==> src/rtl/mux_arb_pkg.sv <==
// mux_arb_pkg: shared widths, FSM state type and round-robin pick for the mux arbiter
package mux_arb_pkg;
  localparam int NREQ  = 8;
  localparam int SELW  = 3;
  localparam int DATAW = 32;
  typedef enum logic {IDLE, GRANT} state_e;
  // Returns {found, index}; scans ptr+1 .. ptr+8 so ptr itself is checked last.
  function automatic logic [SELW:0] rr_pick(input logic [NREQ-1:0] req, input logic [SELW-1:0] ptr);
    logic [SELW:0] r;
    logic [SELW-1:0] idx;
    r = '0;
    for (int k = NREQ; k >= 1; k--) begin
      idx = ptr + SELW'(k);
      if (req[idx]) r = {1'b1, idx};
    end
    return r;
  endfunction
endpackage

==> src/rtl/mux_rr_arbiter_mux8to1.sv <==
// mux8to1: 8-input data select, In(i+1) chosen by Sel=i
module mux8to1
  import mux_arb_pkg::*;
(
  input  logic [SELW-1:0]  Sel,
  input  logic [DATAW-1:0] In1,
  input  logic [DATAW-1:0] In2,
  input  logic [DATAW-1:0] In3,
  input  logic [DATAW-1:0] In4,
  input  logic [DATAW-1:0] In5,
  input  logic [DATAW-1:0] In6,
  input  logic [DATAW-1:0] In7,
  input  logic [DATAW-1:0] In8,
  output logic [DATAW-1:0] Out
);
  logic [DATAW-1:0] in_a [NREQ];
  assign in_a = '{In1, In2, In3, In4, In5, In6, In7, In8};
  assign Out = in_a[Sel];
endmodule

==> src/rtl/mux_rr_arbiter.sv <==
// mux_rr_arbiter: round-robin owner of the shared 8:1 mux with packet hold and valid/ready output
module mux_rr_arbiter
  import mux_arb_pkg::*;
#(
  parameter int MAX_HOLD = 4
) (
  input  logic                  clk,
  input  logic                  rst_n,
  input  logic [NREQ-1:0]       Req,
  input  logic [NREQ-1:0]       Last,
  input  logic [NREQ*DATAW-1:0] Data,
  output logic [NREQ-1:0]       Grant,
  output logic [SELW-1:0]       Sel,
  output logic [DATAW-1:0]      Out,
  output logic                  OutValid,
  input  logic                  OutReady,
  output logic                  Busy
);
  localparam logic [3:0] HOLD = 4'(MAX_HOLD);
  state_e state_q, state_d;
  logic [SELW-1:0] sel_q, sel_d, ptr_q, ptr_d;
  logic [3:0] cnt_q, cnt_d;
  logic [SELW:0] pick;
  logic beat, rel;
  assign Busy     = state_q == GRANT;
  assign Sel      = sel_q;
  assign Grant    = Busy ? NREQ'(1) << sel_q : '0;
  assign OutValid = Busy & Req[sel_q];
  assign beat     = OutValid & OutReady;
  assign rel      = Busy & (~Req[sel_q] | (beat & (Last[sel_q] | (cnt_q + 4'd1 == HOLD))));
  // In GRANT the search rotates past the current owner, which becomes the new ptr on release.
  assign pick     = rr_pick(Req, Busy ? sel_q : ptr_q);
  always_comb begin
    state_d = state_q;
    sel_d   = sel_q;
    ptr_d   = rel ? sel_q : ptr_q;
    cnt_d   = rel ? 4'd0 : cnt_q + 4'(beat);
    if (!Busy || rel) begin
      state_d = pick[SELW] ? GRANT : IDLE;
      sel_d   = pick[SELW] ? pick[SELW-1:0] : sel_q;
    end
  end
  always_ff @(posedge clk or negedge rst_n) begin
    if (!rst_n) begin
      state_q <= IDLE;
      sel_q   <= '0;
      ptr_q   <= SELW'(NREQ - 1);
      cnt_q   <= '0;
    end else begin
      state_q <= state_d;
      sel_q   <= sel_d;
      ptr_q   <= ptr_d;
      cnt_q   <= cnt_d;
    end
  end
  mux8to1 u_mux (
    .Sel(sel_q),
    .In1(Data[0*DATAW +: DATAW]),
    .In2(Data[1*DATAW +: DATAW]),
    .In3(Data[2*DATAW +: DATAW]),
    .In4(Data[3*DATAW +: DATAW]),
    .In5(Data[4*DATAW +: DATAW]),
    .In6(Data[5*DATAW +: DATAW]),
    .In7(Data[6*DATAW +: DATAW]),
    .In8(Data[7*DATAW +: DATAW]),
    .Out(Out)
  );
endmodule

==> config.mk <==
export PLATFORM = asap7
export DESIGN_NAME = mux_rr_arbiter
export DESIGN_NICKNAME = d
export VERILOG_FILES = /design/src/rtl/mux_arb_pkg.sv /design/src/rtl/mux_rr_arbiter_mux8to1.sv /design/src/rtl/mux_rr_arbiter.sv
export SDC_FILE = /design/constraint.sdc
export NUM_CORES = 1
export LEC_CHECK = 0
export BUFFER_PORTS_ARGS = -buffer_cell BUFx3_ASAP7_75t_R
export CORE_ASPECT_RATIO = 1.1
export CORE_MARGIN = 1
export CORE_UTILIZATION = 40
export CORNER = TC
export DETAILED_ROUTE_END_ITERATION = 10
export HOLD_SLACK_MARGIN = 5.0
export PLACE_DENSITY = 0.76
export SYNTH_ARGS = -nofsm -noshare
export SYNTH_HDL_FRONTEND = slang
export SYNTH_HIERARCHICAL = 1
export SYNTH_MINIMUM_KEEP_SIZE = 0
export SYNTH_SLANG_ARGS = --single-unit
==> constraint.sdc <==
# times in ps, capacitances in fF
create_clock -name clk -period 452 [get_ports clk]
set_input_delay 22.6 -clock clk [delete_from_list [all_inputs] [get_ports clk]]
set_output_delay 22.6 -clock clk [all_outputs]
set_load 1 [all_outputs]
* Word-level counts from Yosys, hierarchy flattened
Cells that the tools add are included.
Operators by class: multiplexer cells 35, bitwise logic cells 8, order comparisons 10, reductions and logical operators 3, eq/ne operators 1, $add $sub $neg 9, shift operators 1
Operator list (number):
- binary-select mux 32 bit (select 3 bit) | 1
- two-way mux 32 bit | 2
- less-than comparator 3 x 4 -> 1 bit, second input constant | 9
- two-way mux 4 bit | 9
- binary-select mux 1 bit (select 3 bit) | 10
- adder 3 bit, second input constant | 4
- two-way mux 1 bit | 11
- two-way mux 8 bit | 1
- left shift 1 x 3 -> 8 bit, first input constant | 1
- adder 3 x 2 -> 3 bit, second input constant | 2
- adder 4 x 1 -> 4 bit | 1
- adder 4 x 1 -> 4 bit, second input constant | 1
- bitwise AND 1 bit | 4
- == test 4 x 3 -> 1 bit, second input constant | 1
- greater-or-equal comparator 4 bit, second input constant | 1
- NOT 3 -> 4 bit | 1
- adder 3 x 1 -> 3 bit, second input constant | 1
- two-way mux 3 bit | 1
- bitwise OR 1 bit | 2
- AND reduction 2 bit | 1
- zero test 1 bit | 1
- logical OR 1 bit | 1
- NOT 1 bit | 1
Storage, ports and cells: input bits 275, logic and storage cells 71, output and inout bits 45, bits in registers 11

* Depth between registers and ports, before layout
Gate-level depths: netlist of run 1.
depth after elaboration 12, depth in mapped cells 13

* By module
The synthesis of run 1 kept the hierarchy.
Modules (own cells, without submodules):
- mux8to1 | cells an instance 398, instances 1, area each 40.197 µm²
- mux_rr_arbiter | cells an instance 237, instances 1, area each 28.402 µm²

* Worst setup path before layout of run 1
OpenSTA, ideal clock, no wires.
path kind reg-to-reg, start point register state_q (netlist: Busy), end point register sel_q[2] (netlist: Sel[2]), path slack 49.6 ps, period minus slack after synthesis 402.4 ps, cell stages (with the launch flop) 13, arrival time 394.1 ps, library setup time 8.4 ps, cells stage by stage DFFASRHQNx1 > BUFx12f > NAND2x2 > OAI21x1 > BUFx6f > AO221x1 > OA21x2 > AO21x2 > OR5x1 > OA22x2 > BUFx6f > AND2x4 > AO21x2
On the way: cells in the longest elaborated chain, start to end 12, elaborated cells on any way between the ends 40, classes of those cells add/sub (7); mux (25); bitwise (5); reduce/logical (3)
RTL lines:
- start: declaration | RTL line mux_rr_arbiter.sv:20 | state_e state_q, state_d;
- start signal: assignment | RTL line mux_rr_arbiter.sv:50 | state_q <= state_d;
- two-way mux 3 bit | RTL line mux_rr_arbiter.sv:32 | assign pick = rr_pick(Req, Busy ? sel_q : ptr_q);
- adder 3 bit or binary-select mux 1 bit (select 3 bit) (tied branches) | RTL line mux_arb_pkg.sv:13, mux_arb_pkg.sv:14
- binary-select mux 1 bit (select 3 bit) or two-way mux 1 bit (tied branches) | RTL line mux_arb_pkg.sv:14 | if (req[idx]) r = {1'b1, idx};
- two-way mux 1 bit (implied by the code) or two-way mux 4 bit (tied branches) | RTL line mux_arb_pkg.sv:14
- two-way mux 4 bit (7 in series) | RTL line mux_arb_pkg.sv:14
- AND reduction 2 bit (no source line)
- end signal: assignment | RTL line mux_rr_arbiter.sv:51 | sel_q <= sel_d;
- end: declaration | RTL line mux_rr_arbiter.sv:21 | logic [SELW-1:0] sel_q, sel_d, ptr_q, ptr_d;
Parallel ways exist; a longest one is shown, timed or not. The select of a mux whose other input is x is not followed. A chain may end at the register's enable or synchronous reset.

* Final worst setup path of run 1
start point register sel_q[0] (netlist: Sel[0]), end point output Out[19]
On the way: cells in the longest elaborated chain, start to end 4
RTL lines:
- NOT 3 -> 4 bit (implied by the code) | RTL line mux_rr_arbiter_mux8to1.sv:18 | assign Out = in_a[Sel];
- binary-select mux 32 bit (select 3 bit) | RTL line mux_rr_arbiter_mux8to1.sv:18
- two-way mux 32 bit (implied by the code) (2 in series) | RTL line mux_rr_arbiter_mux8to1.sv:18
- end: declaration | RTL line mux_rr_arbiter.sv:14 | output logic [DATAW-1:0] Out,
No other way between the ends. The select of a mux whose other input is x is not followed.

==> results.sh, run 1 <==
export IMPL_worstSetupEndpointType="primary output"
export IMPL_routed_wl_um=2440
export IMPL_path_common_cell="BUFx3"
export IMPL_synth_area_leaders="NAND2x1 23%, AOI211x1 8.2%, OA211x2 8.2%"
export IMPL_synth_cell_type_count=47
export IMPL_grt_pass1_wl_um=3640
export IMPL_fin_ws_ps=-15.4
export IMPL_fp_dieW_um=14.5
export IMPL_synth_top_area_share_pct=23.5
export IMPL_dr_pass1_iters=4
export IMPL_cap_violations=0
export IMPL_outcome="complete, but fails checks"
export IMPL_p_leak_nw=82.0
export IMPL_hold_viol=0
export IMPL_worst_setup_path_start_kind="flop"
export IMPL_rsz0062_at_grt="no"
export IMPL_synth_seq_cells=11
export IMPL_cts_tree="built"
export IMPL_syn_area_um2=68.6
export IMPL_drt_iter0_markers=256
export IMPL_ys_async_sr_fraction_pct=100
export IMPL_cp_arrival_ps=445
export IMPL_ys_seq_area_share_pct=6.08
export IMPL_slew_headroom_pct=19.4
export IMPL_die_h_um=15.7
export IMPL_die_area_um2=228
export IMPL_place_gp_congestion=0.595
export IMPL_viasPerCell=7.19
export IMPL_power_total_mw=1.52
export IMPL_clk_pin_slew_ps=17
export IMPL_initial_core_util_pct=40.9
export IMPL_setup_tns_ps=-148
export IMPL_critPathRequiredTime_ps=429
export IMPL_ys_flop_type="DFFASRHQNx1"
export IMPL_power_density_nw_per_um2=15700
export IMPL_critPathMaxFanout=137
export IMPL_synth_area_per_cell_um2=0.108
export IMPL_synth_top_cell_by_area="NAND2x1"
export IMPL_clockBufferDepth=2
export IMPL_synth_warnings=33
export IMPL_crit_path_top_delay_cell="AND2x2"
export IMPL_clkSinkCount=11
export IMPL_ant_nets=0
export IMPL_syn2layout_area_growth_pct=41.1
export IMPL_worstSetupPathType="flop to primary output"
export IMPL_ir_drop_uv=6620
export IMPL_route_detailed_drc=0
export IMPL_nets=1212
export IMPL_fin_crit_ps=467
export IMPL_cpPeakStageDelay_ps=66
export IMPL_yosysMostFrequentCell="NAND2x1"
export IMPL_fin_crit_sh_pct=103
export IMPL_diodes=0
export IMPL_fmax_mhz=2140
export IMPL_tightest_slew_ps=258
export IMPL_detail_route_wl_per_cell_um=2.36
export IMPL_port_buffers=319
export IMPL_crit_family="buffers and inverters"
export IMPL_placementRows=50
export IMPL_boundaryPins=320
export IMPL_core_um2=168
export IMPL_cts_root_buf="BUFx4"
export IMPL_layout_drive_gt1_share_pct=56.4
export IMPL_placed_area_um2=95.9
export IMPL_clock_latency_ps=48
export IMPL_hold_path_class="input port to asynchronous set/reset pin"
export IMPL_cts_buffers_inserted=3
export IMPL_fin_skew_ps=1.86
export IMPL_grt_pass1_vias=6818
export IMPL_fillers=975
export IMPL_critPathBufInv=5
export IMPL_stdcell_area_um2=96.8
export IMPL_fin_util_pct=57.7
export IMPL_violations="negative setup slack"
export IMPL_grt_overflow=0
export IMPL_grt_max_degree=138
export IMPL_grt_total_usage_pct=12.4
export IMPL_crit_chain="BUFx6f, INVx8, BUFx3, BUFx12f, AND2x2, AOI21x1, AOI211x1, BUFx3"
export IMPL_htree_levels=1
export IMPL_slew_violations=0
export IMPL_routed_via_count=7447
export IMPL_setup_viol=15
export IMPL_dp_hpwl_um=2020
export IMPL_synth_common_cells="184 x NAND2x1, 48 x OA211x2, 47 x AND2x2"
export IMPL_syn_inst=635
layer usage:
layer / GRT usage, % / routed length (µm)
M2: 26.9 / 850
M3: 23.7 / 1060
M4: 4.85 / 329
M5: 5.05 / 204
M6: 0 / 0
M7: 0 / 0
state kept, by name (all words and copies together) (netlist names):
name,count
cnt_q,4
Busy,1
ptr_q,3
Sel,3
final cells by class:
class / instances / area, µm² / area share, %
well taps: 100 / 2.92 / 3.01
tie cells: 11 / 0.481 / 0.497
multi-input cells: 518 / 56.0 / 57.9
repair buffers: 344 / 30.5 / 31.5
clock buffers: 4 / 0.510 / 0.527
flip-flops and latches: 11 / 4.17 / 4.31
inverters: 48 / 2.26 / 2.33
what timing repair did:
action | 4_1_cts | 5_1_grt
setup endpoints to repair | 9 | 18
setup buffers | 0 | 1
hold buffers | 3 | 0
gates resized for setup | 1 | 0
endpoints found under the hold margin | 11 | 0
cells by family (layout without fill, tap and decap cells):
| family | count (synthesis) | in the layout | share of synthesized area, % |
|---|---|---|---|
| other cells | 1 | 11 | 0.0638 |
| buf+inv | 105 | 396 | 12.2 |
| simple gates | 291 | 291 | 38.2 |
| flops | 11 | 11 | 6.08 |
| xor+xnor | 2 | 2 | 0.468 |
| compound gates | 225 | 225 | 42.9 |
worst paths after layout:
path,start,to,slack [ps],cells after the start
min in group clk,OutReady,cnt_q[1],20,4
worst min register to register,cnt_q[1],cnt_q[1],61,1
worst max-delay path,Sel[0],Out[19],-15,8
max in group asynchronous,rst_n,ptr_q[0],395,4
worst min-delay path,rst_n,cnt_q[1],20,4
worst max register to register,Busy,Sel[2],21,9
report_power, final:
part / internal [mW] / switching (mW)
registers: 0.0425 / 0.0167
clock network: 0.0212 / 0.0107
logic: 0.708 / 0.716
total: 0.772 / 0.744
tightest hold or removal path, cell delays in order:
cell and delay (ps):
BUFx2 13, BUFx2 16, BUFx3 14, BUFx2 35
layout by cell type (no fill, tap or decap), types with 3 or more instances in the layout:
master and count:
AND2x2 47, AND2x4 4, AND3x1 12, AND4x1 4
AND4x2 3, AO211x2 3, AO21x1 19, AO21x2 6
AO221x1 8, AO221x2 3, AO33x2 32, AOI211x1 32
AOI21x1 42, AOI22x1 3, BUFx2 3, BUFx3 337
BUFx4 3, DFFASRHQNx1 11, INVx1 45, NAND2x1 184
NOR2x1 9, OA211x2 48, OA21x2 11, OAI21x1 7
OAI22x1 3, OR2x2 10, OR3x1 5, OR4x1 6
TIEHIx1 11
per-stage QoR:
step	std cells	hold slack [ps]	setup WS, ps
global route	1036	20.3	0.930
floorplan	645	-4.07	49.6
global placement	1028	22.4	31.8
CTS	1035	18.5	12.1
finish	1036	19.6	-15.4
detailed placement	1028	22.5	26.4
No activity file was read; power rests on OpenSTA's default activity.
==> run 2, diff against run 1 <==
--- a/config.mk
+++ b/config.mk
@@ -6,6 +6,7 @@
 export NUM_CORES = 1
 export LEC_CHECK = 0
 export BUFFER_PORTS_ARGS = -buffer_cell BUFx3_ASAP7_75t_R
+export CAP_MARGIN = 40
 export CORE_ASPECT_RATIO = 1.1
 export CORE_MARGIN = 1
 export CORE_UTILIZATION = 40
==> constraint.sdc (replaced) <==
# times in ps, capacitances in fF
create_clock -name clk -period 452 [get_ports clk]
set_input_delay 45.2 -clock clk [delete_from_list [all_inputs] [get_ports clk]]
set_output_delay 45.2 -clock clk [all_outputs]
set_load 1 [all_outputs]
==> results.sh, run 2 (synthesis results as in run 1) <==
export IMPL_largest_reg_flops=4
export IMPL_grt_pass1_wl_um=3610
export IMPL_grt_pass1_vias=6746
export IMPL_dr_pass1_iters=4
export IMPL_setup_tns_ps=-713
export IMPL_boundaryPins=320
export IMPL_drt_iter0_markers=379
export IMPL_worstSetupEndpointType="primary output"
export IMPL_cp_arrival_ps=447
export IMPL_dp_hpwl_um=2030
export IMPL_hold_path_class="input port to asynchronous set/reset pin"
export IMPL_worstSetupPathType="flop to primary output"
export IMPL_violations="max-slew violations, negative setup slack"
export IMPL_cts_root_buf="BUFx4"
export IMPL_layout_drive_gt1_share_pct=56.6
export IMPL_clkSinkCount=11
export IMPL_die_area_um2=228
export IMPL_tightest_slew_ps=415
export IMPL_rsz0062_at_grt="no"
export IMPL_hold_viol=0
export IMPL_setup_worst_path_start="Sel[0]"
export IMPL_crit_path_top_delay_cell="AND2x2"
export IMPL_nets=1212
export IMPL_fp_dieW_um=14.5
export IMPL_grt_max_degree=162
export IMPL_placementRows=50
export IMPL_route_detailed_drc=0
export IMPL_routed_wl_um=2450
export IMPL_clk_pin_slew_ps=17
export IMPL_grt_overflow=0
export IMPL_cts_buffers_inserted=3
export IMPL_outcome="complete, but fails checks"
export IMPL_r2r_start="Busy"
export IMPL_initial_core_util_pct=40.9
export IMPL_clock_latency_ps=49
export IMPL_cap_violations=0
export IMPL_power_density_nw_per_um2=15900
export IMPL_routed_via_count=7392
export IMPL_most_common_layout_cells="337 x BUFx3, 184 x NAND2x1, 48 x OA211x2"
export IMPL_setup_viol=23
export IMPL_fin_skew_ps=2.05
export IMPL_die_h_um=15.7
export IMPL_port_buffers=319
export IMPL_diodes=0
export IMPL_power_total_mw=1.54
export IMPL_critPathRequiredTime_ps=407
export IMPL_p_leak_nw=82.5
export IMPL_critPathMaxFanout=161
export IMPL_slew_violations=109
export IMPL_viasPerCell=7.14
export IMPL_layout_commonest_cell="BUFx3"
export IMPL_path_common_cell="BUFx3"
export IMPL_clockBufferDepth=2
export IMPL_largest_register="cnt_q"
export IMPL_crit_family="buffers and inverters"
export IMPL_fin_crit_ps=492
export IMPL_cpPeakStageDelay_ps=83
export IMPL_ir_drop_uv=5800
export IMPL_fin_crit_sh_pct=109
export IMPL_worst_setup_path_start_kind="flop"
export IMPL_detail_route_wl_per_cell_um=2.36
export IMPL_place_gp_congestion=0.611
export IMPL_crit_chain="BUFx3, INVx8, BUFx10, AND2x2, AOI21x1, AOI211x1, BUFx3"
export IMPL_grt_total_usage_pct=12.3
export IMPL_slew_headroom_pct=-29.7
export IMPL_core_um2=168
export IMPL_critPathBufInv=4
export IMPL_htree_levels=1
export IMPL_fmax_mhz=2030
export IMPL_fin_ws_ps=-40.5
export IMPL_cts_tree="built"
export IMPL_syn2layout_area_growth_pct=41.5
export IMPL_ant_nets=0
-- run 2: cell types whose count changed in the layout (fill, tap and decap cells not counted) --
cell     before  now
AND2x2       47   44
AND2x4        4    7
BUFx6f        2    5
BUFx2         3    1
BUFx12f       1    0
INVx1        45   44
INVx2         1    2
NOR2x1        9    8
NOR2x2        0    1
-- run 2: path summary, 6_finish.rpt --
path | end | slack, ps | depth (start not counted)
max in group asynchronous | ptr_q[2] | 414 | 2
setup reg to reg | Sel[2] | 21 | 10
setup / recovery | Out[27] | -40 | 7
min in group clk | cnt_q[1] | 43 | 4
hold / removal | cnt_q[0] | 7 | 2
hold reg to reg | cnt_q[1] | 60 | 1
-- run 2: metrics by stage --
step / hold WS, ps / setup slack [ps] / instances / utilization, % / instance area, µm²
2_1_floorplan: 18.5 / 49.6 / 645 / - / 69.0
5_1_grt: 6.14 / 3.42 / 1036 / 57.9 / 97.1
3_5_place_dp: 45.5 / 25.9 / 1026 / 57.1 / 95.8
6_report: 6.91 / -40.5 / 1036 / 57.9 / 97.1
3_3_place_gp: 45.2 / 31.3 / 1026 / 57.1 / 95.8
4_1_cts: 6.45 / 9.48 / 1031 / 57.5 / 96.4
-- run 2: layer usage --
layer,routed length (µm),GRT usage [%],vias to the layer above
M4,315,5.08,173
M2,840,26.0,3733
M3,1090,23.8,606
M5,204,5.18,0
M1,-,-,2880
M7,0,0,-
M6,0,0,0
-- run 2: layout make-up --
class                      instances  area [µm²]
clock buffer                       4       0.510
tie                               11       0.481
tap                              100        2.92
multi-input combinational        518        56.2
inverter                          48        2.27
timing repair buffer             344        30.5
fill                             981        70.6
sequential                        11        4.17
-- run 2: what timing repair did --
item | in CTS | in global routing
hold endpoints to repair | 11 | 0
setup endpoints to repair | 32 | 31
pin swaps | 0 | 1
resized for setup | 1 | 4
gates cloned | 0 | 0
hold buffers | 1 | 0
setup buffers | 0 | 5
-- run 2: where the power goes --
part / total (mW) / switching [mW] / internal (mW) / leakage (nW)
registers: 0.0535 / 0.0111 / 0.0424 / 1.86
clock network: 0.0318 / 0.0107 / 0.0212 / 0.665
logic: 1.45 / 0.727 / 0.728 / 79.9
==> run 3, diff against run 2 <==
--- a/config.mk
+++ b/config.mk
@@ -11,6 +11,7 @@
 export CORE_MARGIN = 1
 export CORE_UTILIZATION = 40
 export CORNER = TC
+export CTS_BUF_LIST = BUFx8_ASAP7_75t_R
 export DETAILED_ROUTE_END_ITERATION = 10
 export HOLD_SLACK_MARGIN = 5.0
 export PLACE_DENSITY = 0.76
==> results.sh, run 3 (synthesis results as in run 1) <==
export IMPL_seq_power_share_pct=3.9
export IMPL_fin_util_pct=57.7
export IMPL_slew_headroom_pct=37.0
export IMPL_grt_max_degree=162
export IMPL_viasPerCell=7.23
export IMPL_clock_latency_ps=43
export IMPL_boundaryPins=320
export IMPL_dp_hpwl_um=2030
export IMPL_fmax_mhz=2290
export IMPL_cts_root_buf="BUFx8"
export IMPL_switching_share_pct=49.2
export IMPL_critPathRequiredTime_ps=407
export IMPL_intPower_uw=771
export IMPL_initial_core_util_pct=40.9
export IMPL_cts_buffers_inserted=3
export IMPL_critPathMaxFanout=32
export IMPL_fin_crit_ps=438
export IMPL_m2Wirelength_um=837
export IMPL_dr_pass1_iters=4
export IMPL_worstSetupPathType="flop to primary output"
export IMPL_cts_tree="built"
export IMPL_fin_ws_ps=14.4
export IMPL_layout_commonest_cell="BUFx3"
export IMPL_fin_skew_ps=1.08
export IMPL_worstSetupEndpointType="primary output"
export IMPL_drt_iter0_markers=355
export IMPL_m4_wirelength_um=330
export IMPL_die_area_um2=228
export IMPL_tightest_slew_ps=202
export IMPL_power_density_nw_per_um2=15700
export IMPL_nets=1209
export IMPL_dp_slack_ps=25.9
export IMPL_placementRows=50
export IMPL_grt_pass1_vias=6753
export IMPL_routed_wl_um=2450
export IMPL_worst_setup_path_start_kind="flop"
export IMPL_grt_overflow=0
export IMPL_cap_violations=0
export IMPL_dr_wl_m3_um=1080
export IMPL_p_leak_nw=82.0
export IMPL_outcome="complete, no violations"
export IMPL_die_h_um=15.7
export IMPL_switching_power_uw=746
export IMPL_syn2layout_area_growth_pct=41.0
export IMPL_dp_cells=1026
export IMPL_clkSinkCount=11
export IMPL_cp_arrival_ps=392
export IMPL_slew_violations=0
export IMPL_rsz0062_at_grt="no"
export IMPL_port_buffers=319
export IMPL_clk_pin_slew_ps=12
export IMPL_final_cells=1033
export IMPL_clockBufferDepth=2
export IMPL_grt_pass1_wl_um=3610
export IMPL_hold_viol=0
export IMPL_most_common_layout_cells="334 x BUFx3, 184 x NAND2x1, 48 x OA211x2"
export IMPL_route_detailed_drc=0
export IMPL_routed_via_count=7473
export IMPL_combPwrFrac_pct=93.9
export IMPL_htree_levels=1
export IMPL_diodes=0
export IMPL_pwr_share_clk_pct=2.3
export IMPL_ant_nets=0
export IMPL_place_gp_congestion=0.611
export IMPL_fin_crit_sh_pct=96.8
export IMPL_grt_total_usage_pct=12.3
export IMPL_largest_reg_flops=4
export IMPL_setup_viol=0
export IMPL_fp_dieW_um=14.5
export IMPL_finalHoldWorstSlack_ps=15.0
export IMPL_core_um2=168
export IMPL_layout_drive_gt1_share_pct=56.4
export IMPL_ir_drop_uv=5860
export IMPL_detail_route_wl_per_cell_um=2.38
export IMPL_largest_register="cnt_q"
export IMPL_setup_tns_ps=0
export IMPL_hold_path_class="input port to asynchronous set/reset pin"
==> run 3: changes by cell type in the layout (fill, tap and decap cells not counted) <==
cell | before | now
INVx2 | 2 | 3
NOR2x1 | 8 | 9
AND2x2 | 44 | 46
NOR2x2 | 1 | 0
BUFx3 | 337 | 334
BUFx8 | 0 | 3
BUFx4 | 3 | 0
BUFx10 | 2 | 1
AND2x4 | 7 | 5
==> run 3: through the flow <==
stage / power [mW] / cell area, µm²
floorplan: 1.23 / 69.0
global placement: 1.47 / 95.8
detailed placement: 1.47 / 95.8
CTS: 1.51 / 96.5
global route: 1.58 / 96.7
finish: 1.52 / 96.7
==> run 3: layout make-up <==
class,count,area [µm²]
fill,985,71.0
multi-input combinational,518,56.1
timing repair buffer,341,30.2
sequential,11,4.17
tap,100,2.92
inverter,48,2.27
clock buffer,3,0.525
tie,11,0.481
clock inverter,1,0.0583
==> run 3: path summary, 6_finish.rpt <==
| kind | from | endpoint | slack, ps | cells after the start |
|---|---|---|---|---|
| min in group clk | OutReady | cnt_q[1] | 50 | 4 |
| max | Sel[2] | Out[30] | 14 | 6 |
| min reg2reg | cnt_q[1] | cnt_q[1] | 61 | 1 |
| min | rst_n | cnt_q[0] | 15 | 2 |
| max in group asynchronous | rst_n | ptr_q[0] | 408 | 2 |
| max reg2reg | Busy | Sel[2] | 21 | 10 |
==> run 3: worst max-delay path, stage by stage, from the launching register on <==
cell and delay (ps):
DFFASRHQNx1 83, BUFx3 37, INVx1 44, AND2x2 80, AO33x2 56, AOI211x1 14, BUFx3 27
==> run 3: power groups by stage <==
stage,clock network (mW),registers (mW),logic [mW]
final,0.0346,0.0586,1.42
after global routing,0.0358,0.0594,1.48
after CTS,0.0348,0.0622,1.41
after detailed placement,0,0.0623,1.41
after global placement,0,0.0617,1.41
after floorplan,0,0.0521,1.18
==> run 3: metal layers <==
layer  GRT usage [%]  part of all wire, %  vias up
M1                 -                    -     2874
M2              26.0                   34     3797
M3              23.9                   44      631
M4              5.08                   13      171
M5              5.18                  8.3        0
M6                 0                    0        0
M7                 0                    0        -
==> run 3: repair_timing <==
action,CTS,global route
gates cloned,0,0
gates resized for setup,1,1
endpoints found under the setup margin,3,7
pin swaps,0,1
hold buffers,1,0
endpoints found under the hold margin,11,0
setup buffers,0,2
